## config.mk

```make
export PLATFORM = asap7
export DESIGN_NAME = sample_pacer_flat
export DESIGN_NICKNAME = d
export VERILOG_FILES = /design/src/rtl/sample_pacer_if.sv /design/src/rtl/sample_pacer.sv /design/src/flat_wrapper.sv
export SDC_FILE = /design/constraint.sdc
export NUM_CORES = 1
export LEC_CHECK = 0
export BUFFER_PORTS_ARGS = -buffer_cell BUFx3_ASAP7_75t_R
export CELL_PAD_IN_SITES_DETAIL_PLACEMENT = 0
export CELL_PAD_IN_SITES_GLOBAL_PLACEMENT = 1
export CORE_ASPECT_RATIO = 0.75
export CORE_MARGIN = 2
export CORE_UTILIZATION = 55
export CORNER = TC
export CTS_BUF_LIST = BUFx16f_ASAP7_75t_R
export DETAILED_ROUTE_END_ITERATION = 8
export PLACE_DENSITY_LB_ADDON = 0.1
export RECOVER_POWER = 25
export SLEW_MARGIN = 30
export SYNTH_ARGS = -nofsm -noshare
export SYNTH_HDL_FRONTEND = slang
export SYNTH_SLANG_ARGS = --single-unit
```

## constraint.sdc

```tcl
# times in ps, capacitances in fF
create_clock -name clk -period 725 [get_ports clk]
set_clock_uncertainty 10 [all_clocks]
set_input_delay 72.5 -clock clk [delete_from_list [all_inputs] [get_ports clk]]
set_output_delay 72.5 -clock clk [all_outputs]
set_load 2 [all_outputs]
```

## src/rtl/sample_pacer_if.sv

```systemverilog
// Purpose: bundles the decoder-side write port and the modulator-side sample port of sample_pacer.
// Ports: master drives sample_in/new_sample/clr_flags and observes the rest; slave is the pacer side.
// Signals: sample_out/sample_valid/running/level/overflow/underflow are driven by the pacer.
interface sample_pacer_if #(
    parameter int DATA_W     = 8,
    parameter int DEPTH_LOG2 = 6
);
    logic [DATA_W-1:0]   sample_in;
    logic                new_sample;
    logic                clr_flags;
    logic [DATA_W-1:0]   sample_out;
    logic                sample_valid;
    logic                running;
    logic [DEPTH_LOG2:0] level;
    logic                overflow;
    logic                underflow;

    modport master (
        output sample_in, new_sample, clr_flags,
        input  sample_out, sample_valid, running, level, overflow, underflow
    );

    modport slave (
        input  sample_in, new_sample, clr_flags,
        output sample_out, sample_valid, running, level, overflow, underflow
    );
endinterface

```

## src/rtl/sample_pacer.sv

```systemverilog
// Purpose: absorbs bursty decoder samples in a FIFO and re-issues them at one sample per DIV clocks.
// Latency: first sample_valid DIV+1 cycles after level reaches PREFILL; then exactly every DIV cycles.
// Backpressure: none upstream; writes to a full FIFO (without a same-cycle pop) are dropped and flagged.
//
// Ports: clk, rst (async, active-high), bus (sample_pacer_if.slave) carrying
//   sample_in/new_sample/clr_flags in and sample_out/sample_valid/running/level/overflow/underflow out.
// Optional feature: define SAMPLE_PACER_HOLD_EN to keep the last emitted sample on sample_out
//   during an underflow instead of driving IDLE_VAL.
module sample_pacer #(
    parameter int                 DATA_W     = 8,
    parameter int                 DEPTH_LOG2 = 6,
    parameter int                 DIV        = 10,
    parameter int                 PREFILL    = 32,
    parameter logic [DATA_W-1:0]  IDLE_VAL   = 8'h80
) (
    input  logic         clk,
    input  logic         rst,
    sample_pacer_if.slave bus
);
    localparam int DEPTH = 2 ** DEPTH_LOG2;
    localparam int LVL_W = DEPTH_LOG2 + 1;
    localparam int CNT_W = (DIV > 1) ? $clog2(DIV) : 1;

    localparam logic [LVL_W-1:0] DEPTH_L   = LVL_W'(DEPTH);
    localparam logic [LVL_W-1:0] PREFILL_L = LVL_W'(PREFILL);
    localparam logic [CNT_W-1:0] CNT_LAST  = CNT_W'(DIV - 1);

    typedef enum logic {
        ST_FILL = 1'b0,
        ST_RUN  = 1'b1
    } state_t;

    // FIFO storage and bookkeeping
    logic [DATA_W-1:0]     mem_q [DEPTH];
    logic [DEPTH_LOG2-1:0] wr_ptr_q;
    logic [DEPTH_LOG2-1:0] rd_ptr_q;
    logic [LVL_W-1:0]      level_q;
    logic [LVL_W-1:0]      level_d;

    // Pacing FSM and registered outputs
    state_t                state_q;
    logic [CNT_W-1:0]      cnt_q;
    logic [DATA_W-1:0]     sample_out_q;
    logic                  sample_valid_q;
    logic                  running_q;
    logic                  overflow_q;
    logic                  underflow_q;

    logic                  fifo_empty;
    logic                  fifo_full;
    logic                  tick;
    logic                  pop;
    logic                  push;
    logic                  drop;
    logic [DATA_W-1:0]     head;

    assign fifo_empty = (level_q == '0);
    assign fifo_full  = (level_q == DEPTH_L);

    // A tick only exists in ST_RUN; the counter is parked at 0 in ST_FILL.
    assign tick = (state_q == ST_RUN) && (cnt_q == CNT_LAST);

    // Pop decisions use the pre-write level, so a write landing on an
    // empty FIFO in the tick cycle still counts as an underflow.
    assign pop  = tick && !fifo_empty;

    // A pop in the same cycle frees the slot a full-FIFO write needs.
    assign push = bus.new_sample && (!fifo_full || pop);
    assign drop = bus.new_sample && fifo_full && !pop;

    assign head = mem_q[rd_ptr_q];

    always_comb begin
        level_d = level_q;
        if (push && !pop) begin
            level_d = level_q + LVL_W'(1);
        end else if (pop && !push) begin
            level_d = level_q - LVL_W'(1);
        end
    end

    // Storage has no reset; contents are meaningless until written.
    always_ff @(posedge clk) begin
        if (push) begin
            mem_q[wr_ptr_q] <= bus.sample_in;
        end
    end

    // Pointers wrap naturally at DEPTH; level is tracked separately so
    // full and empty are unambiguous.
    always_ff @(posedge clk or posedge rst) begin
        if (rst) begin
            wr_ptr_q <= '0;
            rd_ptr_q <= '0;
            level_q  <= '0;
        end else begin
            if (push) begin
                wr_ptr_q <= wr_ptr_q + DEPTH_LOG2'(1);
            end
            if (pop) begin
                rd_ptr_q <= rd_ptr_q + DEPTH_LOG2'(1);
            end
            level_q <= level_d;
        end
    end

    always_ff @(posedge clk or posedge rst) begin
        if (rst) begin
            state_q        <= ST_FILL;
            cnt_q          <= '0;
            sample_out_q   <= IDLE_VAL;
            sample_valid_q <= 1'b0;
            running_q      <= 1'b0;
            overflow_q     <= 1'b0;
            underflow_q    <= 1'b0;
        end else begin
            // Every tick produces a pulse, including the underflow tick.
            sample_valid_q <= tick;

`ifdef SAMPLE_PACER_HOLD_EN
            // Underflow leaves the previously emitted sample on the output.
            if (pop) begin
                sample_out_q <= head;
            end
`else
            if (pop) begin
                sample_out_q <= head;
            end else if (tick) begin
                sample_out_q <= IDLE_VAL;
            end
`endif

            // Sticky flags: a set event in the clearing cycle takes priority.
            overflow_q  <= drop | (overflow_q & ~bus.clr_flags);
            underflow_q <= (tick & fifo_empty) | (underflow_q & ~bus.clr_flags);

            case (state_q)
                ST_FILL: begin
                    cnt_q <= '0;
                    if (level_q >= PREFILL_L) begin
                        state_q   <= ST_RUN;
                        running_q <= 1'b1;
                    end
                end
                ST_RUN: begin
                    if (tick) begin
                        cnt_q <= '0;
                        // Starved: go back and rebuild the prefill cushion.
                        if (fifo_empty) begin
                            state_q   <= ST_FILL;
                            running_q <= 1'b0;
                        end
                    end else begin
                        cnt_q <= cnt_q + CNT_W'(1);
                    end
                end
                default: begin
                    state_q   <= ST_FILL;
                    cnt_q     <= '0;
                    running_q <= 1'b0;
                end
            endcase
        end
    end

    assign bus.sample_out   = sample_out_q;
    assign bus.sample_valid = sample_valid_q;
    assign bus.running      = running_q;
    assign bus.level        = level_q;
    assign bus.overflow     = overflow_q;
    assign bus.underflow    = underflow_q;
endmodule
```

## src/flat_wrapper.sv

```systemverilog
// flat-port wrapper written by rule: the top's interface ports become plain ports
module sample_pacer_flat 
#(
    parameter int                 DATA_W     = 8,
    parameter int                 DEPTH_LOG2 = 6,
    parameter int                 DIV        = 10,
    parameter int                 PREFILL    = 32,
    parameter logic [DATA_W-1:0]  IDLE_VAL   = 8'h80
)
  (clk, rst, bus_sample_in, bus_new_sample, bus_clr_flags, bus_sample_out, bus_sample_valid, bus_running, bus_level, bus_overflow, bus_underflow);
  sample_pacer_if #(.DATA_W(DATA_W), .DEPTH_LOG2(DEPTH_LOG2)) bus_i ();
  input  logic clk;
  input  logic rst;
  input wire logic [$bits(bus_i.sample_in)-1:0] bus_sample_in;
  input wire logic [$bits(bus_i.new_sample)-1:0] bus_new_sample;
  input wire logic [$bits(bus_i.clr_flags)-1:0] bus_clr_flags;
  output wire logic [$bits(bus_i.sample_out)-1:0] bus_sample_out;
  output wire logic [$bits(bus_i.sample_valid)-1:0] bus_sample_valid;
  output wire logic [$bits(bus_i.running)-1:0] bus_running;
  output wire logic [$bits(bus_i.level)-1:0] bus_level;
  output wire logic [$bits(bus_i.overflow)-1:0] bus_overflow;
  output wire logic [$bits(bus_i.underflow)-1:0] bus_underflow;
  assign bus_i.sample_in = bus_sample_in;
  assign bus_i.new_sample = bus_new_sample;
  assign bus_i.clr_flags = bus_clr_flags;
  assign bus_sample_out = bus_i.sample_out;
  assign bus_sample_valid = bus_i.sample_valid;
  assign bus_running = bus_i.running;
  assign bus_level = bus_i.level;
  assign bus_overflow = bus_i.overflow;
  assign bus_underflow = bus_i.underflow;
  sample_pacer #(.DATA_W(DATA_W), .DEPTH_LOG2(DEPTH_LOG2), .DIV(DIV), .PREFILL(PREFILL), .IDLE_VAL(IDLE_VAL)) u_core (.clk(clk), .rst(rst), .bus(bus_i));
endmodule
```

---- Yosys cells after proc, flatten, opt, wreduce, memory -nomap -nowiden ----
Memories as Yosys holds them, arrays and structs flattened.
Index checks and enable logic that the tools add are counted.
storage, ports and cells
  memories kept ........................... 1
  register bits ........................... 36
  logic and storage cells ................. 61
  input port bits ......................... 12
  output and inout bits ................... 19
  bits in writable memories ............... 512
memory list
  memory        depth  bits a word  read ports  clocked after Yosys merged registers in  write ports  line                source
  u_core.mem_q  64     8            1           0                                        1            sample_pacer.sv:34  logic [DATA_W-1:0] mem_q [DEPTH];
operators by class
  mux-type cells .......................... 16
  $lt $le $gt $ge ......................... 1
  $add $sub $neg .......................... 5
  reduce and logical (&&, ||, !) cells .... 16
  bitwise logic cells ..................... 7
  equality and inequality tests ........... 5
operators by type and width
  kind                                                  number
  2-to-1 mux 8 bit                                      2
  2-to-1 mux 7 bit                                      2
  adder 6 x 1 -> 6 bit (second input constant)          2
  2-to-1 mux 1 bit                                      8
  case mux 4 bit (2 select lines)                       1
  adder 7 x 1 -> 7 bit (second input constant)          1
  == test 7 bit (second input constant)                 1
  >= comparator 7 x 6 -> 1 bit (second input constant)  1
  logical AND 1 bit                                     7
  logical NOT 7 bit                                     1
  subtractor 7 x 1 -> 7 bit (second input constant)     1
  adder 4 x 1 -> 4 bit (second input constant)          1
  == test 4 bit (second input constant)                 1
  logical NOT 1 bit                                     4
  2-to-1 mux 4 bit                                      1
  != test 2 bit (second input constant)                 2
  case mux 1 bit (2 select lines)                       2
  nonzero test 2 bit                                    2
  bitwise AND 1 bit                                     3
  AND reduction 3 bit                                   1
  != test 2 x 1 -> 1 bit (second input constant)        1
  inverter 1 bit                                        2
  bitwise OR 1 bit                                      2
  logical OR 1 bit                                      1

---- Depth between registers and ports, before layout ----
Gate-level depths: netlist of the first run.
  depth after elaboration ................. 9
  mapped depth ............................ 11
  depth with buffers taken out ............ 9

---- Worst setup path before layout of the first run ----
Ideal clock, no wire load.
  path kind ............................... reg-to-reg
  start point ............................. register u_core.cnt_q[2]
  end point ............................... register u_core.level_q[6] (netlist: u_core.bus.level[6])
  period minus slack after synthesis ...... 389.0 ps
  path buffers ............................ 1
  required time ........................... 706.4 ps
  cell stages (with the launch flop) ...... 11
  library setup time ...................... 8.6 ps
  path slack .............................. 336.0 ps
  arrival time ............................ 370.4 ps
  cells stage by stage .................... DFFASRHQNx1 -> INVx2 -> OR5x2 -> INVx5 -> AO211x2 -> BUFx2 -> FAx1 -> OR3x1 -> INVx1 -> AO32x1 -> XNOR2x2
on the way
  word-level cells in the longest chain between the ends .. 8
  elaborated cells between the ends (all ways) .. 11
  those cells by class .................... eq/ne (1); mux (1); reduce/logical (9)
RTL lines
  item                                 line                 source
  start: declaration                   sample_pacer.sv:42   logic [CNT_W-1:0] cnt_q;
  start signal: assignment             sample_pacer.sv:154  cnt_q <= cnt_q + CNT_W'(1);
  == test 4 bit (*)                    sample_pacer.sv:61   assign tick = (state_q == ST_RUN) && (cnt_q == CNT_LAST);
  logical AND 1 bit (*)                sample_pacer.sv:61
  named net u_core.tick                sample_pacer.sv:51   logic tick;
  logical AND 1 bit (*)                sample_pacer.sv:65   assign pop = tick && !fifo_empty;
  logical OR 1 bit                     sample_pacer.sv:68   assign push = bus.new_sample && (!fifo_full || pop);
  logical AND 1 bit                    sample_pacer.sv:68
  logical NOT 1 bit                    sample_pacer.sv:77   end else if (pop && !push) begin
  logical AND 1 bit                    sample_pacer.sv:77
  nonzero test 2 bit (no source line)  --
  end signal: assignment               sample_pacer.sv:103  level_q <= level_d;
  end: declaration                     sample_pacer.sv:37   logic [LVL_W-1:0] level_q;
Mark *: on every way through the listed nets, which the timed path passes. The rest lies on a longest branch.
A chain may end at the register's enable or synchronous reset.

---- Worst setup path in the final report of the first run ----
  start point ............................. register u_core.cnt_q[1]
  end point ............................... memory u_core.mem_q[47][0]
on the way
  word-level cells in the longest chain between the ends .. 7
RTL lines
  item                                    line                source
  == test 4 bit                           sample_pacer.sv:61
  logical AND 1 bit                       sample_pacer.sv:61
  named net u_core.tick                   sample_pacer.sv:51
  logical AND 1 bit                       sample_pacer.sv:65
  logical OR 1 bit                        sample_pacer.sv:68
  logical AND 1 bit                       sample_pacer.sv:68
  2-to-1 mux 1 bit                        sample_pacer.sv:84  if (push) begin
  2-to-1 mux 1 bit (not written as such)  sample_pacer.sv:85  mem_q[wr_ptr_q] <= bus.sample_in;
  end: declaration                        sample_pacer.sv:34
The timed path passes the listed nets, and every way through them passes these cells.

==> results of run 1 <==
-- synthesized netlist by cell type (all sizes together) --
cell       count  area, µm²
OAI21          1      0.117
DFFHQN       512        149
TIEHI          1     0.0437
OA21          32       3.27
AOI211         1      0.175
AND4          10       1.02
XNOR2         17       2.73
OR5            3      0.365
AO32           3      0.350
OR3           58       5.07
OR4            7      0.714
OR2           18       1.57
AO211          1      0.233
AO21         666       58.4
OAI22          7       1.02
OA211        130       15.2
AOI221        32       6.53
NAND2        124       10.8
INV          168       7.44
DFFASRHQN     36       13.6
AND3          57       5.10
AO221         52       7.58
NOR2         477       41.7
AOI21          3      0.350
AND5           2      0.233
NAND3          1      0.160
BUF          259       21.3
FA             1      0.204
AND2         207       19.5
-- stage by stage --
stage,total power [mW],cells
after global placement,3.81,2920
final,4.49,2983
after global routing,4.62,2983
after detailed placement,3.83,2923
after floorplan,3.63,2921
after CTS,4.47,2976
-- logic make-up (layout without fill, tap and decap cells) --
group / count (synthesis) / count (layout) / share of synthesized area
adder cells (fa/ha/maj): 1 / 1 / 0.000546
AO/OA/AOI/OAI: 928 / 928 / 0.249
other: 1 / 36 / 0.000117
flip-flops: 548 / 548 / 0.435
buffers and inverters: 427 / 281 / 0.0768
AND/OR/NAND/NOR: 964 / 964 / 0.231
XOR/XNOR: 17 / 17 / 0.00729
-- path summary, 6_finish.rpt --
| kind | endpoint | cells past startpoint | start | slack [ps] |
|---|---|---|---|---|
| worst min register to register | u_core.bus.underflow | 1 | u_core.bus.underflow | 47 |
| max in group asynchronous | u_core.bus.sample_out[7] | 3 | rst | 571 |
| worst min-delay path | u_core.bus.overflow | 2 | bus_new_sample | 12 |
| worst max-delay path | u_core.mem_q[47][0] | 8 | u_core.cnt_q[1] | 160 |
| worst max register to register | u_core.mem_q[47][0] | 8 | u_core.cnt_q[1] | 160 |
| min in group asynchronous | u_core.bus.level[4] | 3 | rst | 31 |
-- critical path: cells and delay by family, from the launching register on --
family          cells  cell delay, ps
simple gates        4             297
compound gates      2              85
flops               1              76
buf+inv             2              76
-- routing by layer --
| layer | vias to the layer above | track usage |
|---|---|---|
| M1 | 9352 | - |
| M2 | 14000 | 0.282 |
| M5 | 0 | 0.0120 |
| M3 | 1492 | 0.204 |
| M6 | 0 | 0 |
| M7 | - | 0 |
| M4 | 105 | 0.0221 |
-- power groups by stage --
stage / clock (mW) / combinational (mW) / sequential, mW
floorplan: 0 / 1.67 / 1.96
global placement: 0 / 1.81 / 2.00
detailed placement: 0 / 1.83 / 2.01
CTS: 0.655 / 1.84 / 1.97
global route: 0.680 / 1.95 / 1.99
finish: 0.652 / 1.87 / 1.97
-- cell type report --
class                   count  area [µm²]  area share
multi-input cells        1910         182       0.479
flip-flops and latches    548         163       0.430
clock buffers              34        10.9      0.0288
inverters                 168        7.44      0.0196
repair buffers             61        6.91      0.0182
well taps                 208        6.07      0.0160
clock inverters            18        1.71     0.00450
tie cells                  36        1.57     0.00415
-- state kept, by name, summed over array words and instances, names as in the netlist, 4 cells and up --
register,flops
u_core.bus.sample_out,8
u_core.rd_ptr_q,6
u_core.wr_ptr_q,6
u_core.bus.level,7
u_core.mem_q,512
u_core.cnt_q,4
-- placed cells by master (no fill, tap or decap), types with 3 or more instances in the layout --
| cell type | Yosys | final |
|---|---|---|
| AND2x2 | 183 | 195 |
| AND2x4 | 24 | 12 |
| AND3x1 | 56 | 57 |
| AND4x1 | 10 | 10 |
| AO21x1 | 658 | 658 |
| AO21x2 | 8 | 8 |
| AO221x1 | 52 | 52 |
| AO32x1 | 3 | 3 |
| AOI21x1 | 3 | 3 |
| AOI221x1 | 32 | 32 |
| BUFx16f | 0 | 37 |
| BUFx2 | 224 | 24 |
| BUFx3 | 10 | 27 |
| DFFASRHQNx1 | 36 | 36 |
| DFFHQNx1 | 512 | 512 |
| INVx1 | 165 | 165 |
| INVx2 | 2 | 13 |
| INVx3 | 0 | 4 |
| NAND2x1 | 124 | 124 |
| NOR2x1 | 477 | 477 |
| OA211x2 | 130 | 130 |
| OA21x2 | 32 | 32 |
| OAI22x1 | 7 | 7 |
| OR2x2 | 18 | 18 |
| OR3x1 | 58 | 58 |
| OR4x1 | 7 | 7 |
| OR5x1 | 2 | 3 |
| TIEHIx1 | 1 | 36 |
| XNOR2x2 | 17 | 17 |
==> metrics.cfg, run 1 <==
[status]
status=finished, final reports clean

[timing]
worst_pin_slew_ps=298
hold_violations=0
whs_ps=12.0
max_slew_margin=0.0693
timing.final.ws_setup_ps=160
layout_min_cycle_time_ps=565
max_freq_mhz=1770
setup_tns_ps=0
report.final.slew_viol_count=0
period_share=0.780
rsz0062_at_grt=false
setup_viol=0

[critical_path]
crit_top_cell=AND3x1
cp_max_fo=16
crit_path_top_delay_cell=AND3x1
cp_cell_sequence=INVx2 > OR5x1 > INVx1 > OA211x2 > AND3x1 > AND3x1 > NOR2x1 > AO21x1
slowest_delay_ps=97
critPathKind=reg -> reg
cp.required_ps=789
arrival_ps=630
end_kind=flop
crit_path_start_kind=flop

[clock_tree]
cts_sinks=548
cts_tree=done
htreeDepth=1
cts_max_path_buffers=3
root_buffer=BUFx16f
cts_buffers=28
path_clk_slew_ps=20
cts_hold_buffers=1
worstSkewPairLatency_ps=85
ctsResizeCount=0
post-cts-setup-buffer-count=0

[final_layout]
drive_gt1_frac=0.191
synthToLayoutAreaGrowth_pct=1.33
final_util=0.563
final_cell_area_um2=379
n_fill_cell=3369
fin_nets=2766
antennaDiodeCount=0

[logic_synthesis]
synth_cell_types=38
ys_seq_elements=548
avgSynthCellArea_um2=0.130
synth_cells=2886
seq_area_frac_synth=0.435
synth-warning-count=1
synthesis.area_um2=374

[min_path]
hold_path.class=in -> reg

[pwr]
power.internal_mw=3.01
power_frac_seq=0.439
pwr-share-comb=0.416
power_switching_mw=1.48
p_leak_nw=307
powerDensity_nw_per_um2=11900
sw_frac_of_total=0.330
p_clk_frac=0.145
vdd_ir_drop_max_v=0.00429

[place]
pre_cts_slack_ps=250
place_congestion=0.588
placed_area_um2=366
dp_hpwl_um=5290
port_buffers=30

[drt]
firstDrtPassIters=4
dr_wl_m3_um=3810
routed.top_layer=M5
wl_m2_um=3610
wl_per_cell_um=2.81
drt_iter0_markers=638
antenna_left=0
wirelength_um=8390
vias=24900
viasPerCell=8.35
dr_wl_m4_um=832
drc=0

[run]
drv_cap=0

[global_routing]
grt_usage=0.107
grt_pass1_wl_um=12400
grt_max_degree=210
grt_overflow=0
grt_pass1_vias=21400

[floorplanning]
boundaryPins=31
die_x_um=34.1
die_area_um2=907
coreArea_um2=673
initial_core_util=0.556
rows=83
fp.dieH_um=26.6

Note: power is estimated with default switching activity, not from simulation.
==> inputs of run 2 (changes only) <==
- CORE_UTILIZATION: 55 -> 46
- clock period: 725 -> 505 ps (I/O delays scaled with it)
==> run 2 against run 1 <==
Against the previous run: cell count grew 1.6%; clock power grew 50%; critical path type unchanged; largest cell class unchanged; register-to-register slack lost 110 ps.
==> metrics.cfg, run 2 (synthesized netlist as in run 1, its figures left out) <==
[status]
status=finished, final reports clean  ; unchanged

[global_routing]
grt_pass1_wl_um=12800  ; was 12400 µm
grt_max_degree=83  ; was 210
grt_usage=0.0952  ; was 0.107
grt_pass1_vias=21300  ; was 21400
grt_overflow=0  ; unchanged

[drt]
antenna_left=0  ; unchanged
drc=0  ; unchanged
wirelength_um=8710  ; was 8390 µm
wl_per_cell_um=2.87  ; was 2.81 µm
firstDrtPassIters=4  ; unchanged
vias=24700  ; was 24900
viasPerCell=8.15  ; was 8.35
drt_iter0_markers=632  ; was 638

[critical_path]
crit_family=simple AND/OR/NAND/NOR gates  ; unchanged
cp.depth=8  ; unchanged
cp.required_ps=569  ; was 789 ps
crit_path_top_delay_cell=AND4x1  ; was AND3x1
worstReg2RegStart=u_core.cnt_q[1]  ; unchanged
crit_path_start_kind=flop  ; unchanged
path_buf_inv=2  ; unchanged
rrSetupSlack_ps=47  ; was 160 ps
arrival_ps=522  ; was 630 ps
cp_cell_sequence=INVx1 > OR5x2 > INVx5 > OA211x2 > AND2x2 > AND4x1 > NOR2x1 > AO21x1  ; was INVx2 > OR5x1 > INVx1 > OA211x2 > AND3x1 > AND3x1 > NOR2x1 > AO21x1
r2r_end=u_core.mem_q[7][3]  ; was u_core.mem_q[47][0]
critPathKind=reg -> reg  ; unchanged
ff2ff_path_depth=8  ; unchanged
cp_max_fo=16  ; unchanged
startpoint=u_core.cnt_q[1]  ; unchanged
endpoint=u_core.mem_q[7][3]  ; was u_core.mem_q[47][0]
slowest_delay_ps=97  ; about the same
end_kind=flop  ; unchanged

[final_layout]
final_util=0.480  ; was 0.563
final_common_cell=AO21x1  ; unchanged
fin_nets=2795  ; was 2766
top_register=u_core.mem_q  ; unchanged
drive_gt1_frac=0.200  ; was 0.191
synthToLayoutAreaGrowth_pct=2.44  ; was 1.33%
final_cell_mix=AO21x1 (658), DFFHQNx1 (512), NOR2x1 (477), AND2x2 (199), INVx1 (167)  ; was AO21x1 (658), DFFHQNx1 (512), NOR2x1 (477), AND2x2 (195), INVx1 (165)
fin_cells=3032  ; was 2983
n_fill_cell=3941  ; was 3369
antennaDiodeCount=0  ; unchanged
largest_reg_flops=512  ; unchanged

[clock_tree]
htreeDepth=1  ; unchanged
cts_tree=done  ; unchanged
root_buffer=BUFx16f  ; unchanged
cts_max_path_buffers=3  ; unchanged
cts_sinks=548  ; unchanged
worstSkewPairLatency_ps=87  ; was 85 ps
path_clk_slew_ps=19  ; was 20 ps
cts_buffers=30  ; was 28

[pwr]
vdd_ir_drop_max_v=0.00683  ; was 0.00429 V
sw_frac_of_total=0.335  ; was 0.330
power.internal_mw=4.32  ; was 3.01 mW
powerDensity_nw_per_um2=16900  ; was 11900 nW/µm²
p_clk_frac=0.150  ; was 0.145
power_switching_mw=2.17  ; was 1.48 mW
p_leak_nw=313  ; was 307 nW
total_power_mw=6.49  ; was 4.49 mW
power_frac_seq=0.435  ; was 0.439
pwr-share-comb=0.415  ; was 0.416

[timing]
setup_viol=0  ; unchanged
report.final.slew_viol_count=0  ; unchanged
setup_tns_ps=0  ; unchanged
max_slew_margin=0.344  ; was 0.0693
hold_violations=0  ; unchanged
period_share=0.906  ; was 0.780
worst_pin_slew_ps=210  ; was 298 ps
layout_min_cycle_time_ps=458  ; was 565 ps
max_freq_mhz=2190  ; was 1770 MHz
rsz0062_at_grt=false  ; unchanged

[place]
dp.cells=2961  ; was 2923
dp_hpwl_um=5490  ; was 5290 µm
place_congestion=0.562  ; was 0.588
port_buffers=30  ; unchanged

[floorplanning]
boundaryPins=31  ; unchanged
die_x_um=36.9  ; was 34.1 µm
fp.dieH_um=28.7  ; was 26.6 µm
coreArea_um2=798  ; was 673 µm²
rows=90  ; was 83
die_area_um2=1060  ; was 907 µm²
initial_core_util=0.469  ; was 0.556

[run]
drv_cap=0  ; unchanged

[min_path]
hold_path.class=in -> reg  ; unchanged

-- run 2: power groups by stage --
stage	logic (mW)	clock network, mW	registers [mW]
finish	2.69	0.976	2.82
global route	2.82	1.02	2.86
CTS	2.70	0.984	2.83
detailed placement	2.69	0	2.87
global placement	2.68	0	2.87
floorplan	2.40	0	2.81
-- run 2: worst min-delay path, delay by kind of cell --
kind / cells / cell delay (ps)
compound gates: 1 / 26
buf+inv: 2 / 38
-- run 2: area by class of cell --
type	instances	area (µm²)	share of cell area
Clock inverter	21	1.92	0.00502
Inverter	168	7.48	0.0195
Timing Repair Buffer	88	10.1	0.0262
Sequential cell	548	163	0.425
Multi-Input combinational cell	1910	181	0.474
Tie cell	36	1.57	0.00411
Clock buffer	35	11.2	0.0293
Tap cell	226	6.59	0.0172
-- run 2: timing repair --
action	4_1_cts	5_1_grt
hold endpoints to repair	34	5
hold buffers	8	1
resized for setup	0	0
setup buffers	0	0
-- run 2: per-stage QoR --
stage	worst slack, ps	instance area (µm²)	hold WS, ps
final	47.4	383	4.52
after global routing	35.7	383	0.214
after CTS	74.4	383	6.71
after detailed placement	81.0	369	47.6
after global placement	83.3	368	46.8
after floorplan	116	376	37.3
-- run 2: worst min-delay path by stage --
| stage | slack [ps] | start | end | cells past startpoint |
|---|---|---|---|---|
| floorplan | 37 | bus_clr_flags | u_core.bus.underflow | 1 |
| global placement | 47 | u_core.bus.underflow | u_core.bus.underflow | 1 |
| detailed placement | 48 | u_core.bus.underflow | u_core.bus.underflow | 1 |
| CTS | 7 | bus_clr_flags | u_core.bus.overflow | 5 |
| global route | 0.2 | bus_sample_in[4] | u_core.mem_q[39][4] | 3 |
| finish | 5 | bus_sample_in[4] | u_core.mem_q[39][4] | 3 |
-- run 2: per-layer routing --
| metal | track usage | share of wire | wire, µm | up-vias |
|---|---|---|---|---|
| M4 | 0.0167 | 0.076 | 659 | 79 |
| M2 | 0.255 | 0.46 | 3990 | 14000 |
| M6 | 0 | 0 | 0 | 0 |
| M7 | 0 | 0 | 0 | - |
| M1 | - | - | - | 9412 |
| M3 | 0.182 | 0.45 | 3940 | 1224 |
| M5 | 0.00931 | 0.014 | 120 | 0 |
